`src/rtl/multi_debouncer.sv`:
```
// N-channel two-flop synchroniser + glitch filter with registered rise/fall pulses.
// Optional long-press detection is built when MULTI_DEBOUNCER_LONG_EN is defined.
module multi_debouncer #(
  parameter int CHANNELS      = 4,
  parameter int STABLE_CYCLES = 4,
  parameter int CNT_W         = 8,
  parameter int RESET_LEVEL   = 0,
  parameter int LONG_CYCLES   = 16
) (
  input  logic                clk,
  input  logic                reset,
  input  logic [CHANNELS-1:0] noisy,
  output logic [CHANNELS-1:0] clean,
  output logic [CHANNELS-1:0] rise,
  output logic [CHANNELS-1:0] fall,
  output logic [CHANNELS-1:0] long
);

  localparam logic [CNT_W-1:0]    CNT_MAX = CNT_W'(STABLE_CYCLES - 1);
  localparam logic [CHANNELS-1:0] RST_VEC = (RESET_LEVEL != 0) ? '1 : '0;

  logic [CHANNELS-1:0]            s1;
  logic [CHANNELS-1:0]            s2;
  logic [CHANNELS-1:0][CNT_W-1:0] cnt;
  logic [CHANNELS-1:0]            commit;

  // A channel commits when its synchronised level has disagreed with clean long enough.
  always_comb begin
    commit = '0;
    for (int i = 0; i < CHANNELS; i++) begin
      commit[i] = (s2[i] != clean[i]) && (cnt[i] == CNT_MAX);
    end
  end

  // NOTE: every register here is updated with <= so all channels see the pre-edge values.
  always_ff @(posedge clk) begin
    if (reset) begin
      s1    <= RST_VEC;
      s2    <= RST_VEC;
      clean <= RST_VEC;
      cnt   <= '0;
      rise  <= '0;
      fall  <= '0;
    end else begin
      s1   <= noisy;
      s2   <= s1;
      rise <= commit & s2;
      fall <= commit & ~s2;
      for (int i = 0; i < CHANNELS; i++) begin
        if (s2[i] == clean[i] || commit[i]) begin
          cnt[i] <= '0;
        end else begin
          cnt[i] <= cnt[i] + 1'b1;
        end
        if (commit[i]) begin
          clean[i] <= s2[i];
        end
      end
    end
  end

`ifdef MULTI_DEBOUNCER_LONG_EN
  localparam logic [CNT_W-1:0] HOLD_MAX     = CNT_W'(LONG_CYCLES);
  localparam logic [CNT_W-1:0] HOLD_FIRE    = CNT_W'((LONG_CYCLES > 1) ? LONG_CYCLES - 2 : 0);
  localparam logic             LONG_AT_RISE = (LONG_CYCLES == 1);

  logic [CHANNELS-1:0][CNT_W-1:0] hcnt;

  // hcnt is one less than the number of cycles clean has been high; it saturates
  // so that a held button produces exactly one long pulse.
  always_ff @(posedge clk) begin
    if (reset) begin
      hcnt <= '0;
      long <= '0;
    end else begin
      for (int i = 0; i < CHANNELS; i++) begin
        if (!clean[i]) begin
          hcnt[i] <= '0;
        end else if (hcnt[i] != HOLD_MAX) begin
          hcnt[i] <= hcnt[i] + 1'b1;
        end
        if (LONG_AT_RISE) begin
          long[i] <= commit[i] & s2[i];
        end else begin
          long[i] <= clean[i] && (hcnt[i] == HOLD_FIRE);
        end
      end
    end
  end
`else
  assign long = '0;
`endif

endmodule

```
`config.mk`:
```
export PLATFORM = ihp-sg13g2
export DESIGN_NAME = multi_debouncer
export DESIGN_NICKNAME = d
export VERILOG_FILES = /design/src/rtl/multi_debouncer.sv
export SDC_FILE = /design/constraint.sdc
export NUM_CORES = 1
export LEC_CHECK = 0
export BUFFER_PORTS_ARGS = -buffer_cell sg13g2_buf_2
export CORE_UTILIZATION = 55
export CTS_BUF_LIST = sg13g2_buf_4
export DETAILED_ROUTE_END_ITERATION = 10
export HOLD_SLACK_MARGIN = 0.05
export PLACE_DENSITY = 0.78
export SKIP_CTS_REPAIR_TIMING = 1
export SYNTH_ARGS = -nofsm -noshare
export SYNTH_HDL_FRONTEND = slang
export SYNTH_SLANG_ARGS = --single-unit
```
`constraint.sdc`:
```
create_clock -name clk -period 1.9 [get_ports clk]
set_input_delay 0.19 -clock clk [delete_from_list [all_inputs] [get_ports clk]]
set_output_delay 0.19 -clock clk [all_outputs]
set_load 0.1 [all_outputs]
```
==> results of run 1 <==
## routing by layer
layer / share of wire, % / routed length [microns]
Metal3: 41 / 1940
Metal4: 1.2 / 56
Metal5: 0 / 0
Metal2: 58 / 2780
## cell families (layout without fill, tap and decap cells)
family	Yosys count	in the layout	share of synthesized area, %
XOR/XNOR	32	32	11.6
buffers and inverters	9	36	1.45
flip-flops	52	52	63.8
multiplexers	4	4	1.82
other	2	56	0.364
AND/OR/NAND/NOR	92	92	20.9
## per-stage QoR
step	hold WS [ns]	std cells	setup slack [ns]	power, mW
6_report	0.0820	272	0.849	1.94
5_1_grt	0.0639	272	0.803	2.00
4_1_cts	0.0738	272	0.856	1.95
3_5_place_dp	0.255	259	0.871	1.56
3_3_place_gp	0.247	259	0.883	1.55
2_1_floorplan	0.243	245	0.754	1.55
## cells in the mapped netlist
master | n | area, sq um
sg13g2_nand2_1 | 8 | 58.1
sg13g2_and4_1 | 4 | 58.1
sg13g2_nor2_1 | 32 | 232
sg13g2_buf_1 | 5 | 36.3
sg13g2_nor2b_1 | 12 | 109
sg13g2_tiehi | 1 | 7.26
sg13g2_inv_1 | 4 | 21.8
sg13g2_nor3_1 | 8 | 72.6
sg13g2_xnor2_1 | 8 | 116
sg13g2_tielo | 1 | 7.26
sg13g2_nand2b_1 | 8 | 72.6
sg13g2_xor2_1 | 24 | 348
sg13g2_nand3_1 | 8 | 72.6
sg13g2_mux2_1 | 4 | 72.6
sg13g2_dfrbpq_1 | 52 | 2550
sg13g2_or4_1 | 8 | 116
sg13g2_nand4_1 | 4 | 43.5
## where the power goes
part / internal (mW) / switching (mW)
combinational: 0.0111 / 0.0369
clock: 0.181 / 0.222
sequential: 1.49 / 0.00445
## layout by cell type, fill, tap and decap left out
master           instances
sg13g2_nand2_1           8
sg13g2_inv_1             8
sg13g2_buf_4             9
sg13g2_buf_2            17
sg13g2_xor2_1           24
sg13g2_nor2b_1          12
sg13g2_mux2_1            4
sg13g2_dfrbpq_1         52
sg13g2_nor2_1           32
sg13g2_buf_1             2
sg13g2_nor3_1            8
sg13g2_or4_1             8
sg13g2_xnor2_1           8
sg13g2_and4_1            4
sg13g2_tiehi            52
sg13g2_nand3_1           8
sg13g2_nand2b_1          8
sg13g2_tielo             4
sg13g2_nand4_1           4
## cell type report
cell class	instances	area share [%]
Sequential cell	52	54.6
Clock inverter	4	0.466
Clock buffer	9	2.80
Timing Repair Buffer	19	3.61
Inverter	4	0.466
Multi-Input combinational cell	128	29.4
Tie cell	56	8.71
## worst min-delay path by stage
| stage | endpoint | slack, ns | cells past startpoint |
|---|---|---|---|
| 5_1_grt | clean[3] | 0.06 | 2 |
| 3_5_place_dp | s2[1] | 0.26 | 1 |
| 6_report | clean[3] | 0.08 | 2 |
| 2_1_floorplan | s2[0] | 0.24 | 1 |
| 3_3_place_gp | s2[2] | 0.25 | 1 |
| 4_1_cts | clean[3] | 0.07 | 2 |
## sequential cells by signal, indices dropped and copies added (netlist names)
name,count
s2,4
fall,4
rise,4
clean,4
s1,4
cnt,32
==> results summary, run 1 <==
The run finished with clean final reports. The wire length reported by the detailed router is approximately 4800 microns. The total negative slack for setup checks came out at 0 ns. The count of unique library cells instantiated by Yosys is 17. Across every metal layer, demand over resource in global routing totals just over 5%. The data required time at the worst endpoint is roughly 2.0 ns.

The height of the die came out at 120 microns. The worst setup path is captured at a register. The leftover overflow at the end of global routing is 0.

The number of diodes added for antenna fixing came out at 0. The Yosys warning count came out at 1. The startpoint of the worst-slack reg-to-reg timing path is cnt[12]. The pin count of the biggest net entering global routing came out at 9.

The wire length per cell after detailed routing came out at between 15 and 20 microns. The critical path runs through a total of 4 cells. The worst setup path is launched from a register. The flip-flop and latch count after synthesis is 52. Metal2 is the most crowded layer. TritonCTS built the clock tree. The die footprint is 14400 sq um. The H-tree was split into 3 levels. At the end of the flow, the number of nets in the layout was 276.

The delay contributed by the slowest stage of the critical path is around 0.25 ns. The netlist area before placement came out at roughly 4000 sq um. The setup path with the least slack is of type register to register. The via density per instance is between 4 and 5. The time the worst path needs with I/O delays and setup came out at 1.05 ns. The sequential-to-total area share from yosys stat is 63.8%. In this run the standard cell core region covers 7030 sq um. The sequential cells in the finished layout cover a total of 2550 sq um. The first global-routing pass estimated ~8000 microns of wire.

The via count of the routed design is 1319. The area growth from synthesis to layout is 17.0%. The number of global-route vias before repair is between 1000 and 1500. The CTS sink count is 52.

The floorplan die width is about 120 microns. The setup skew after layout is around 0.0027 ns. The path depth of the worst reg2reg path came out at 4. The slowest stage of the critical path belongs to the cell sg13g2_or4_1. The number of DRC markers in iteration 0 came out at 62.

The cell that appears most often on the critical path is sg13g2_or4_1. The final HPWL from detailed placement came out at approximately 3600 microns. The total count of hold-check failures in the final report came out at 0. In this run the most critical hold path is launched from reset.

Global routing used under 10% of the available Metal3 tracks. The path type of the worst min-delay path is input port to register. The final max-slew violation count was 0. The later-pin clock latency in the skew report came out at about 0.22 ns. The number of max-fanout violations in the final report is 0. The number of instances in the synthesized netlist is about 190. The share of final-layout standard cells stronger than drive strength 1 is a little under a tenth. For this design the top-level I/O count stands at 22.

The first-pass iteration count of the detailed router is 4. The global-route track usage on Metal2 came out at a little over an eighth. Timing would allow up to ~0.95 GHz. The number of antenna violations at the first check in global routing was 0. The max-capacitance violation count came out at 0. The final clock period utilization by the worst path came out at a little under three fifths. Following the worst setup path forward leads to its endpoint at clean[1]. TritonCTS created 9 clock buffers. Of all nets on the critical path, the largest fanout is 5. The post-route DRC violation count is 0. In this run the worst setup path begins at cnt[12]. The reg2reg setup slack came out at between 0.8 and 0.9 ns. The data arrival at the endpoint of the critical path is between 1 and 1.5 ns. Setup repair after global routing left no endpoint under its margin.

The number of port buffers is 17. The count of inserted tapcells came out at 0. The number of placement rows is 22. The final weighted congestion in routability-driven placement is ~0.47. For this run, the share of the core covered by cells in the final layout is around two thirds. The initial cell density of the core came out at between 50% and 60%. The slew at the pin with the worst max-slew slack is ~0.22 ns. The reg-to-reg critical path endpoint is clean[1]. The area after detailed placement is 4520 sq um.

Summed over all cells, the static leakage comes to around 170 nW. The multi-input combinational cells in the finished layout cover a total of 1370 sq um. The signal on the critical path passes through or4_1 > or4_1 > mux2_1 > nor2b_1. Grouping stages by cell kind, the critical path spends the most delay in simple AND/OR/NAND/NOR gates. The count of nets left with antenna violations after detail routing came out at 0.

The final cell area excluding filler cells came out at approximately 4700 sq um. The tightest slew margin relative to the limit is between 90 and 100%. The clock input transition at the sequential cells of the worst setup and hold paths came out at around 0.05 ns.

Clock tree synthesis selected as its root buffer the cell sg13g2_buf_4. The combined buffer and inverter count along the critical path is 0. The Metal4 capacity usage during global routing came out at 0%. Setup violations remaining at the end of the flow were counted as 0. The maximum vdd drop came out at roughly 3.7 mV. The maximum count of clock buffers along a single path is 2. The average instance area after synthesis came out at 20.9 sq um.

Power spread over the standard cell area amounts to 416 nW/um^2. The number of fillers in the final layout is approximately 330.
No activity file was read; power rests on OpenSTA's default activity.
==> inputs of run 2 (changes only) <==
CORE_UTILIZATION = 53   (was 55)
PLACE_DENSITY = 0.79   (was 0.78)
clock period = 0.9 ns   (was 1.9 ns; I/O delays follow)
==> run 2 against run 1 <==
The flow now finishes with violations (negative setup slack). Fmax is 13% higher. Clock power is 120% higher. Clock-buffer cell count stayed put. Final cell count is 18% higher. Worst hold slack better by 0.039 ns. Sequential share of layout area is 5.0 points lower. Non-clock buffer count is 47 higher. Global-route usage is 0.28 points higher. Register-to-register slack worse by 0.88 ns. Wire length is 15% higher. Flip-flop and latch count stayed put. Core utilization is 5.8 points higher. Highest routed layer unchanged.
==> results summary, run 2 (synthesis gave the netlist of run 1 again) <==
The worst hold path belongs to the class input port to register. The number of max-fanout violations in the final report came to 0. The final clock period utilization by the worst path is 104%. For the pin with the worst max-slew slack, the measured transition is about 0.22 ns.

Setup repair after global routing could not meet its margin everywhere. The worst register-to-register path begins at cnt[27]. The share of total power in sequential cells came out at around 76%. Broken down by cell family, the worst path's largest delay share belongs to simple AND/OR/NAND/NOR gates. The sort of element at the start of the critical path is a register. The design internal power is ~3.6 mW.

The tool flagged a number of max-cap violations equal to 0. The register with the most flip-flops is cnt. The final weighted congestion in routability-driven placement came out at between 0.4 and 0.5.

The number of antenna diodes in the final layout is 0. Per report_power, the clock group accounts for between 20% and 30% of the total. Cells with a size suffix above 1 make up about 20% of the layout.

The floorplan step set the die width to 122 microns. The worst setup path is captured at a register. The start-to-end type of the worst setup path is register to register. The path depth of the worst reg2reg path is 4. The post-route DRC violation count came out at 0. The total count of hold-check failures in the final report came to 0. The number of flip-flops in the largest register came out at 32. The number of global-route vias before repair is 1500. The upper clock frequency limit is 1.07 GHz.

Entering global routing, the biggest net connects 9 pins. CTS saw 52 sinks. The time the worst path needs with I/O delays and setup came out at 0.934 ns.

The maximum count of clock buffers along a single path is 2. The area of the core region is about 7200 sq um. The termination of the worst setup path is clean[3]. The CTS tree is done. The global-route usage over all layers came out at approximately 5.4%. The die footprint came out at about 15000 sq um. Of the total power, combinational logic draws approximately 3.0%. The top cell types in the final layout, fill and taps aside, are sg13g2_tiehi (52), sg13g2_dfrbpq_1 (37), sg13g2_buf_1 (37), sg13g2_nor2_1 (26). The wire length per cell after detailed routing came out at between 15 and 20 microns. The number of DRC markers in iteration 0 is 50. The number of H-tree levels came out at 3. The cell that appears most often on the critical path is sg13g2_or4_1. The I/O pin count is 22. The via density per instance is around 4.7. The delay contributed by the slowest stage of the critical path came out at 0.20 ns. After detailed placement, the design holds a cell count of 297. The flow ran to the end, but the final reports show violations.

CTS placed an instance of sg13g2_buf_4 at the clock tree root. The total net switching power came out at about 0.58 mW. Across the routed clock network, the largest skew measured is between 0.004 and 0.005 ns. The switching portion of total power came out at 14.1%. The leftover overflow at the end of global routing came out at 0. After the last flow step, the layout net total stands at approximately 320.

The critical path crosses 4 cells after its start point. The reported leakage power is ~150 nW. The Metal2 wire length came out at roughly 3200 microns. The wire length reported by the detailed router came out at 5510 microns. The total CTS buffers came out at 9. The maximum vdd drop is ~6 mV.

On the critical path, the stage with the largest delay is an instance of sg13g2_or4_1. The routed wire length on Metal3 is ~2200 microns. The share of the core filled with cells came out at 72.3%. The final max-slew violation count came out at 0. The later-pin clock latency in the skew report came out at ~0.23 ns. The number of placement rows came out at 22. The data required time at the worst endpoint is between 1 and 1.5 ns.

After clock tree synthesis, the clock-pin slew on the worst setup and hold paths is 0.05 ns. The initial cell density of the core came out at 55.6%. The first-pass iteration count of the detailed router is 4. The data arrival at the endpoint of the critical path came out at about 1.0 ns. The power density over the cells is 799 nW/um^2. The number of port buffers is 17. The most common cell after layout, fill and taps aside is sg13g2_tiehi. The reg2reg setup slack came out at -0.03 ns.

Measured along the y axis, the die boundary spans ~120 microns. The final reports fail on negative setup slack. The first-pass GRT wire length is 8480 microns. The tightest slew margin relative to the limit came out at 91.2%. The area growth from synthesis to layout is 30.1%. Across all layers, the routed design uses between 1500 and 2000 vias. The largest driver fanout on the critical path is 3. The final standard cell count with taps included and fillers excluded is 321.

The number of antenna violations at the first check in global routing came out at 0. The count of nets left with antenna violations after detail routing is 0. The final-report setup violation count is 6. The final HPWL from detailed placement is just over 4000 microns. Across all setup checks in the final design, the least slack found is -0.0343 ns. In this run the critical register-to-register path is captured at clean[3].

The critical path goes through or4_1 > or4_1 > mux2_1 > nor2b_1. Together, buffers and inverters on the worst path number 0. The Metal4 layer wire length in the routed design is around 120 microns. The critical path starts at cnt[27]. During tapcell insertion the tool placed 0 well taps.
[run 2: changes by cell type in the layout (fill, tap and decap cells not counted), moves of 5 or more]
| cell | before | now |
|---|---|---|
| sg13g2_nor2_2 | 0 | 6 |
| sg13g2_nor3_2 | 0 | 6 |
| sg13g2_dfrbpq_2 | 0 | 15 |
| sg13g2_buf_1 | 2 | 37 |
| sg13g2_nor3_1 | 8 | 2 |
| sg13g2_dlygate4sd3_1 | 0 | 5 |
| sg13g2_nor2_1 | 32 | 26 |
| sg13g2_dfrbpq_1 | 52 | 37 |
| sg13g2_buf_2 | 17 | 24 |
[run 2: cell type report]
class                           count  area [sq um]
Timing Repair Buffer               66           568
Clock inverter                      6          32.7
Fill cell                         335          1990
Clock buffer                        9           131
Multi-Input combinational cell    128          1460
Tie cell                           56           406
Sequential cell                    52          2570
Inverter                            4          21.8
[run 2: power by group through the flow]
| stage | registers, mW | logic (mW) | clock network [mW] |
|---|---|---|---|
| 4_1_cts | 3.14 | 0.103 | 0.908 |
| 3_3_place_gp | 3.19 | 0.101 | 0 |
| 6_report | 3.15 | 0.125 | 0.879 |
| 5_1_grt | 3.14 | 0.137 | 1.00 |
| 3_5_place_dp | 3.19 | 0.103 | 0 |
| 2_1_floorplan | 3.19 | 0.0851 | 0 |
[run 2: routing by layer]
| layer | part of all wire [%] | GRT usage (%) | vias up |
|---|---|---|---|
| Metal5 | 0 | 0 | - |
| Metal4 | 2.2 | 0 | 0 |
| Metal3 | 40 | 7.88 | 23 |
| Metal2 | 58 | 14.3 | 624 |
| Metal1 | - | - | 870 |
[run 2: tightest hold or removal path: cells and delay by family]
| family | cells | cell delay (ns) |
|---|---|---|
| buffers and inverters | 2 | 0.19 |
| AND/OR/NAND/NOR | 1 | 0.03 |
[run 2: metrics by stage]
stage / TNS, ns / setup slack [ns] / cell area (sq um) / power, mW / hold slack (ns)
4_1_cts: -0.235 / -0.0380 / 4970 / 4.15 / -0.00501
6_report: -0.116 / -0.0343 / 5190 / 4.15 / 0.121
3_3_place_gp: 0 / 0.00255 / 4800 / 3.29 / 0.244
5_1_grt: -0.750 / -0.0722 / 5190 / 4.28 / 0.123
2_1_floorplan: -0.572 / -0.0357 / 4390 / 3.27 / 0.143
3_5_place_dp: -0.0315 / -0.0205 / 4800 / 3.29 / 0.244
[run 2: how the worst min path moves through the flow]
stage,start,end,slack (ns),cells after the start
after floorplan,reset,s2[0],0.14,1
after detailed placement,noisy[2],s1[2],0.24,2
final,reset,s2[2],0.12,3
after global routing,reset,s2[2],0.12,3
after CTS,noisy[2],s1[2],-0.005,2
after global placement,noisy[2],s1[2],0.24,2
==> inputs of run 3 (changes only) <==
CORE_UTILIZATION = 55   (was 53)
PLACE_DENSITY = 0.78   (was 0.79)
clock period = 0.95 ns   (was 0.9 ns; I/O delays follow)
==> run 3 against run 2 <==
Sequential power shrank 5%. Design area shrank 3.9%. Global-route usage shrank 0.14 points. Wire length shrank 9.0%. Die area shrank 2.6%. Combinational power shrank 9.6%. Clock-buffer cell count is the same. Critical path depth is the same. The flow now finishes without violations. Via count shrank 6.3%. Fmax shrank 0.16%. Worst hold slack gained 0.14 ns. Final cell count shrank 5.9%.
==> results summary, run 3 (synthesis gave the netlist of run 1 again) <==
Setup violations remaining at the end of the flow were counted as 0. The number of max-fanout violations in the final report is 0. The max-capacitance violation count is 0. The tightest slew margin relative to the limit is 91.2%. Among cell families on the critical path, the largest total delay comes from simple AND/OR/NAND/NOR gates. The start-to-end type of the worst setup path is register to register. After detailed routing, the average wire length per cell comes to ~17 microns.

The path class of the tightest hold or removal check is register to register. The floorplan die width came out at 120 microns. The via density per instance is 4.71. Dividing total power by cell area gives a power density of between 700 and 800 nW/um^2. For this block, the initial DRC count from the detailed router was 42. Setup repair after global routing could not meet its margin everywhere. Buffers placed on the I/O ports in this run total 17.

The routed design uses between 2000 and 2500 microns of Metal3 wire. The first-pass GRT wire length came out at 8380 microns. The register with the most flip-flops in the final layout is cnt. The number of fillers in the final layout is ~320.

Across the routed clock network, the largest skew measured is 0.00709 ns. CTS built an H-tree with a depth of 3. The global-route usage over all layers came out at under 10%. Leaving out fill and tap cells, the most frequent cell in the layout is sg13g2_tiehi.

The total CTS buffers came out at 9. STA classifies the critical path startpoint as a register. At the later pin of the worst-skew pair, clock insertion delay measures approximately 0.23 ns. The area growth from synthesis to layout is 25.1%. The count of nets left with antenna violations after detail routing came out at 0. The combined buffer and inverter count along the critical path came out at 0.

The initial cell density of the core came out at 56.8%. The largest individual stage delay along the critical path comes from the cell sg13g2_dfrbpq_2. The height of the die came out at approximately 120 microns. The cell chosen for the clock root is sg13g2_buf_4. Measured on the finished design, the core utilization comes to a little under three quarters. Before antenna repair, the detailed router went through 4 iterations. In the finished design, the share of the clock period the worst path needs comes to 98.5%. The area of the core region came out at around 7000 sq um. The wire length reported by the detailed router came out at approximately 5000 microns.

In the layout the commonest cells are sg13g2_tiehi (52), sg13g2_dfrbpq_1 (39), sg13g2_nor2_1 (32), sg13g2_xor2_1 (24), sg13g2_buf_1 (22). For this run, the post-layout net count is slightly above 300. After detailed routing, the Metal4 layer carries 80 microns of wire. The final max-slew violation count is 0. The topmost layer with routed signal wires is Metal4. The number of antenna violations at the first check in global routing came to 0.

The maximum count of clock buffers along a single path came out at 2. The total count of hold-check failures in the final report came out at 0. The flow inserted 0 tap cells.

The most numerous cell type found on the critical path is sg13g2_or4_1. The via count of the routed design is approximately 1400. Summing internal, switching and leakage power gives 3.92 mW. Summed over all layers, the global routing overflow is 0. STA classifies the critical path endpoint as a register. The number of global-route vias before repair is roughly 1500. The data arrival at the endpoint of the critical path is between 1 and 1.5 ns. Traced cell by cell, the critical path runs through or4_1 > or4_1 > mux2_1 > nor2b_2.

After detailed routing, the number of remaining DRC violations is 0. Cells with a size suffix above 1 make up 16.6% of the layout. The maximum vdd drop came out at 4.88 mV. The reported leakage power is 151 nW.

The clock input transition at the sequential cells of the worst setup and hold paths is approximately 0.05 ns. The pin count of the biggest net entering global routing came out at 9. On the worst path, the slowest cell contributes a delay of around 0.2 ns. The CTS tree is done. The data required time at the worst endpoint is roughly 1.1 ns.

The final HPWL from detailed placement came out at approximately 3700 microns. The upper clock frequency limit is about 1.1 GHz. The number of antenna diodes in the final layout is 0. For this design the top-level I/O count stands at 22. The number of placement rows is 22. The CTS sink count is 52. The number of flip-flops in the largest register is 32. The final weighted congestion in routability-driven placement came out at about 0.48. The slew at the pin with the worst max-slew slack came out at about 0.22 ns.

The flow ran to the end, and the final reports show no timing, DRC or antenna violations. Of all nets on the critical path, the largest fanout is 3. The routed design could run at a clock period as short as ~0.94 ns.

The Metal2 wire length came out at around 2900 microns. The die footprint came out at 14400 sq um.
## run 3: area by class of cell
cell class              instances  area (sq um)  share of cell area [%]
multi-input cells             128          1410                    28.3
repair buffers                 46           414                    8.28
clock buffers                   9           131                    2.62
tie cells                      56           406                    8.14
flip-flops and latches         52          2570                    51.5
inverters                       4          21.8                   0.436
clock inverters                 7          38.1                   0.763
## run 3: final timing paths
| kind | end | cells after the start | slack [ns] | start |
|---|---|---|---|---|
| worst max-delay path | clean[2] | 4 | 0.01 | cnt[19] |
| worst min-delay path | s2[2] | 1 | 0.26 | s1[2] |
| worst max register to register | clean[2] | 4 | 0.01 | cnt[19] |
| worst min register to register | s2[2] | 1 | 0.26 | s1[2] |
## run 3: routing by layer
metal / track usage, % / up-vias
Metal5: 0 / -
Metal4: 0 / 0
Metal3: 7.95 / 12
Metal2: 13.6 / 576
Metal1: - / 833
## run 3: worst register-to-register path, stage delays in order, from the launching register on
cell and delay [ns]:
sg13g2_dfrbpq_2 0.20, sg13g2_or4_1 0.20, sg13g2_or4_1 0.18, sg13g2_mux2_1 0.14, sg13g2_nor2b_2 0.09
## run 3: where the power goes
part           switching [mW]  internal (mW)  total, mW
Combinational          0.0771         0.0360      0.113
Clock                   0.457          0.371      0.828
Sequential            0.00895           2.97       2.98
Total                   0.543           3.38       3.92
## run 3: metrics by stage
step           hold slack, ns  setup slack [ns]  instances  area, sq um  setup TNS [ns]
3_5_place_dp            0.249            0.0254        281         4680               0
3_3_place_gp            0.247            0.0441        281         4680               0
6_report                0.262            0.0141        302         4990               0
4_1_cts               0.00328           0.00793        297         4850               0
2_1_floorplan           0.148           0.00419        245         4390               0
5_1_grt                 0.282           -0.0359        302         4990          -0.135
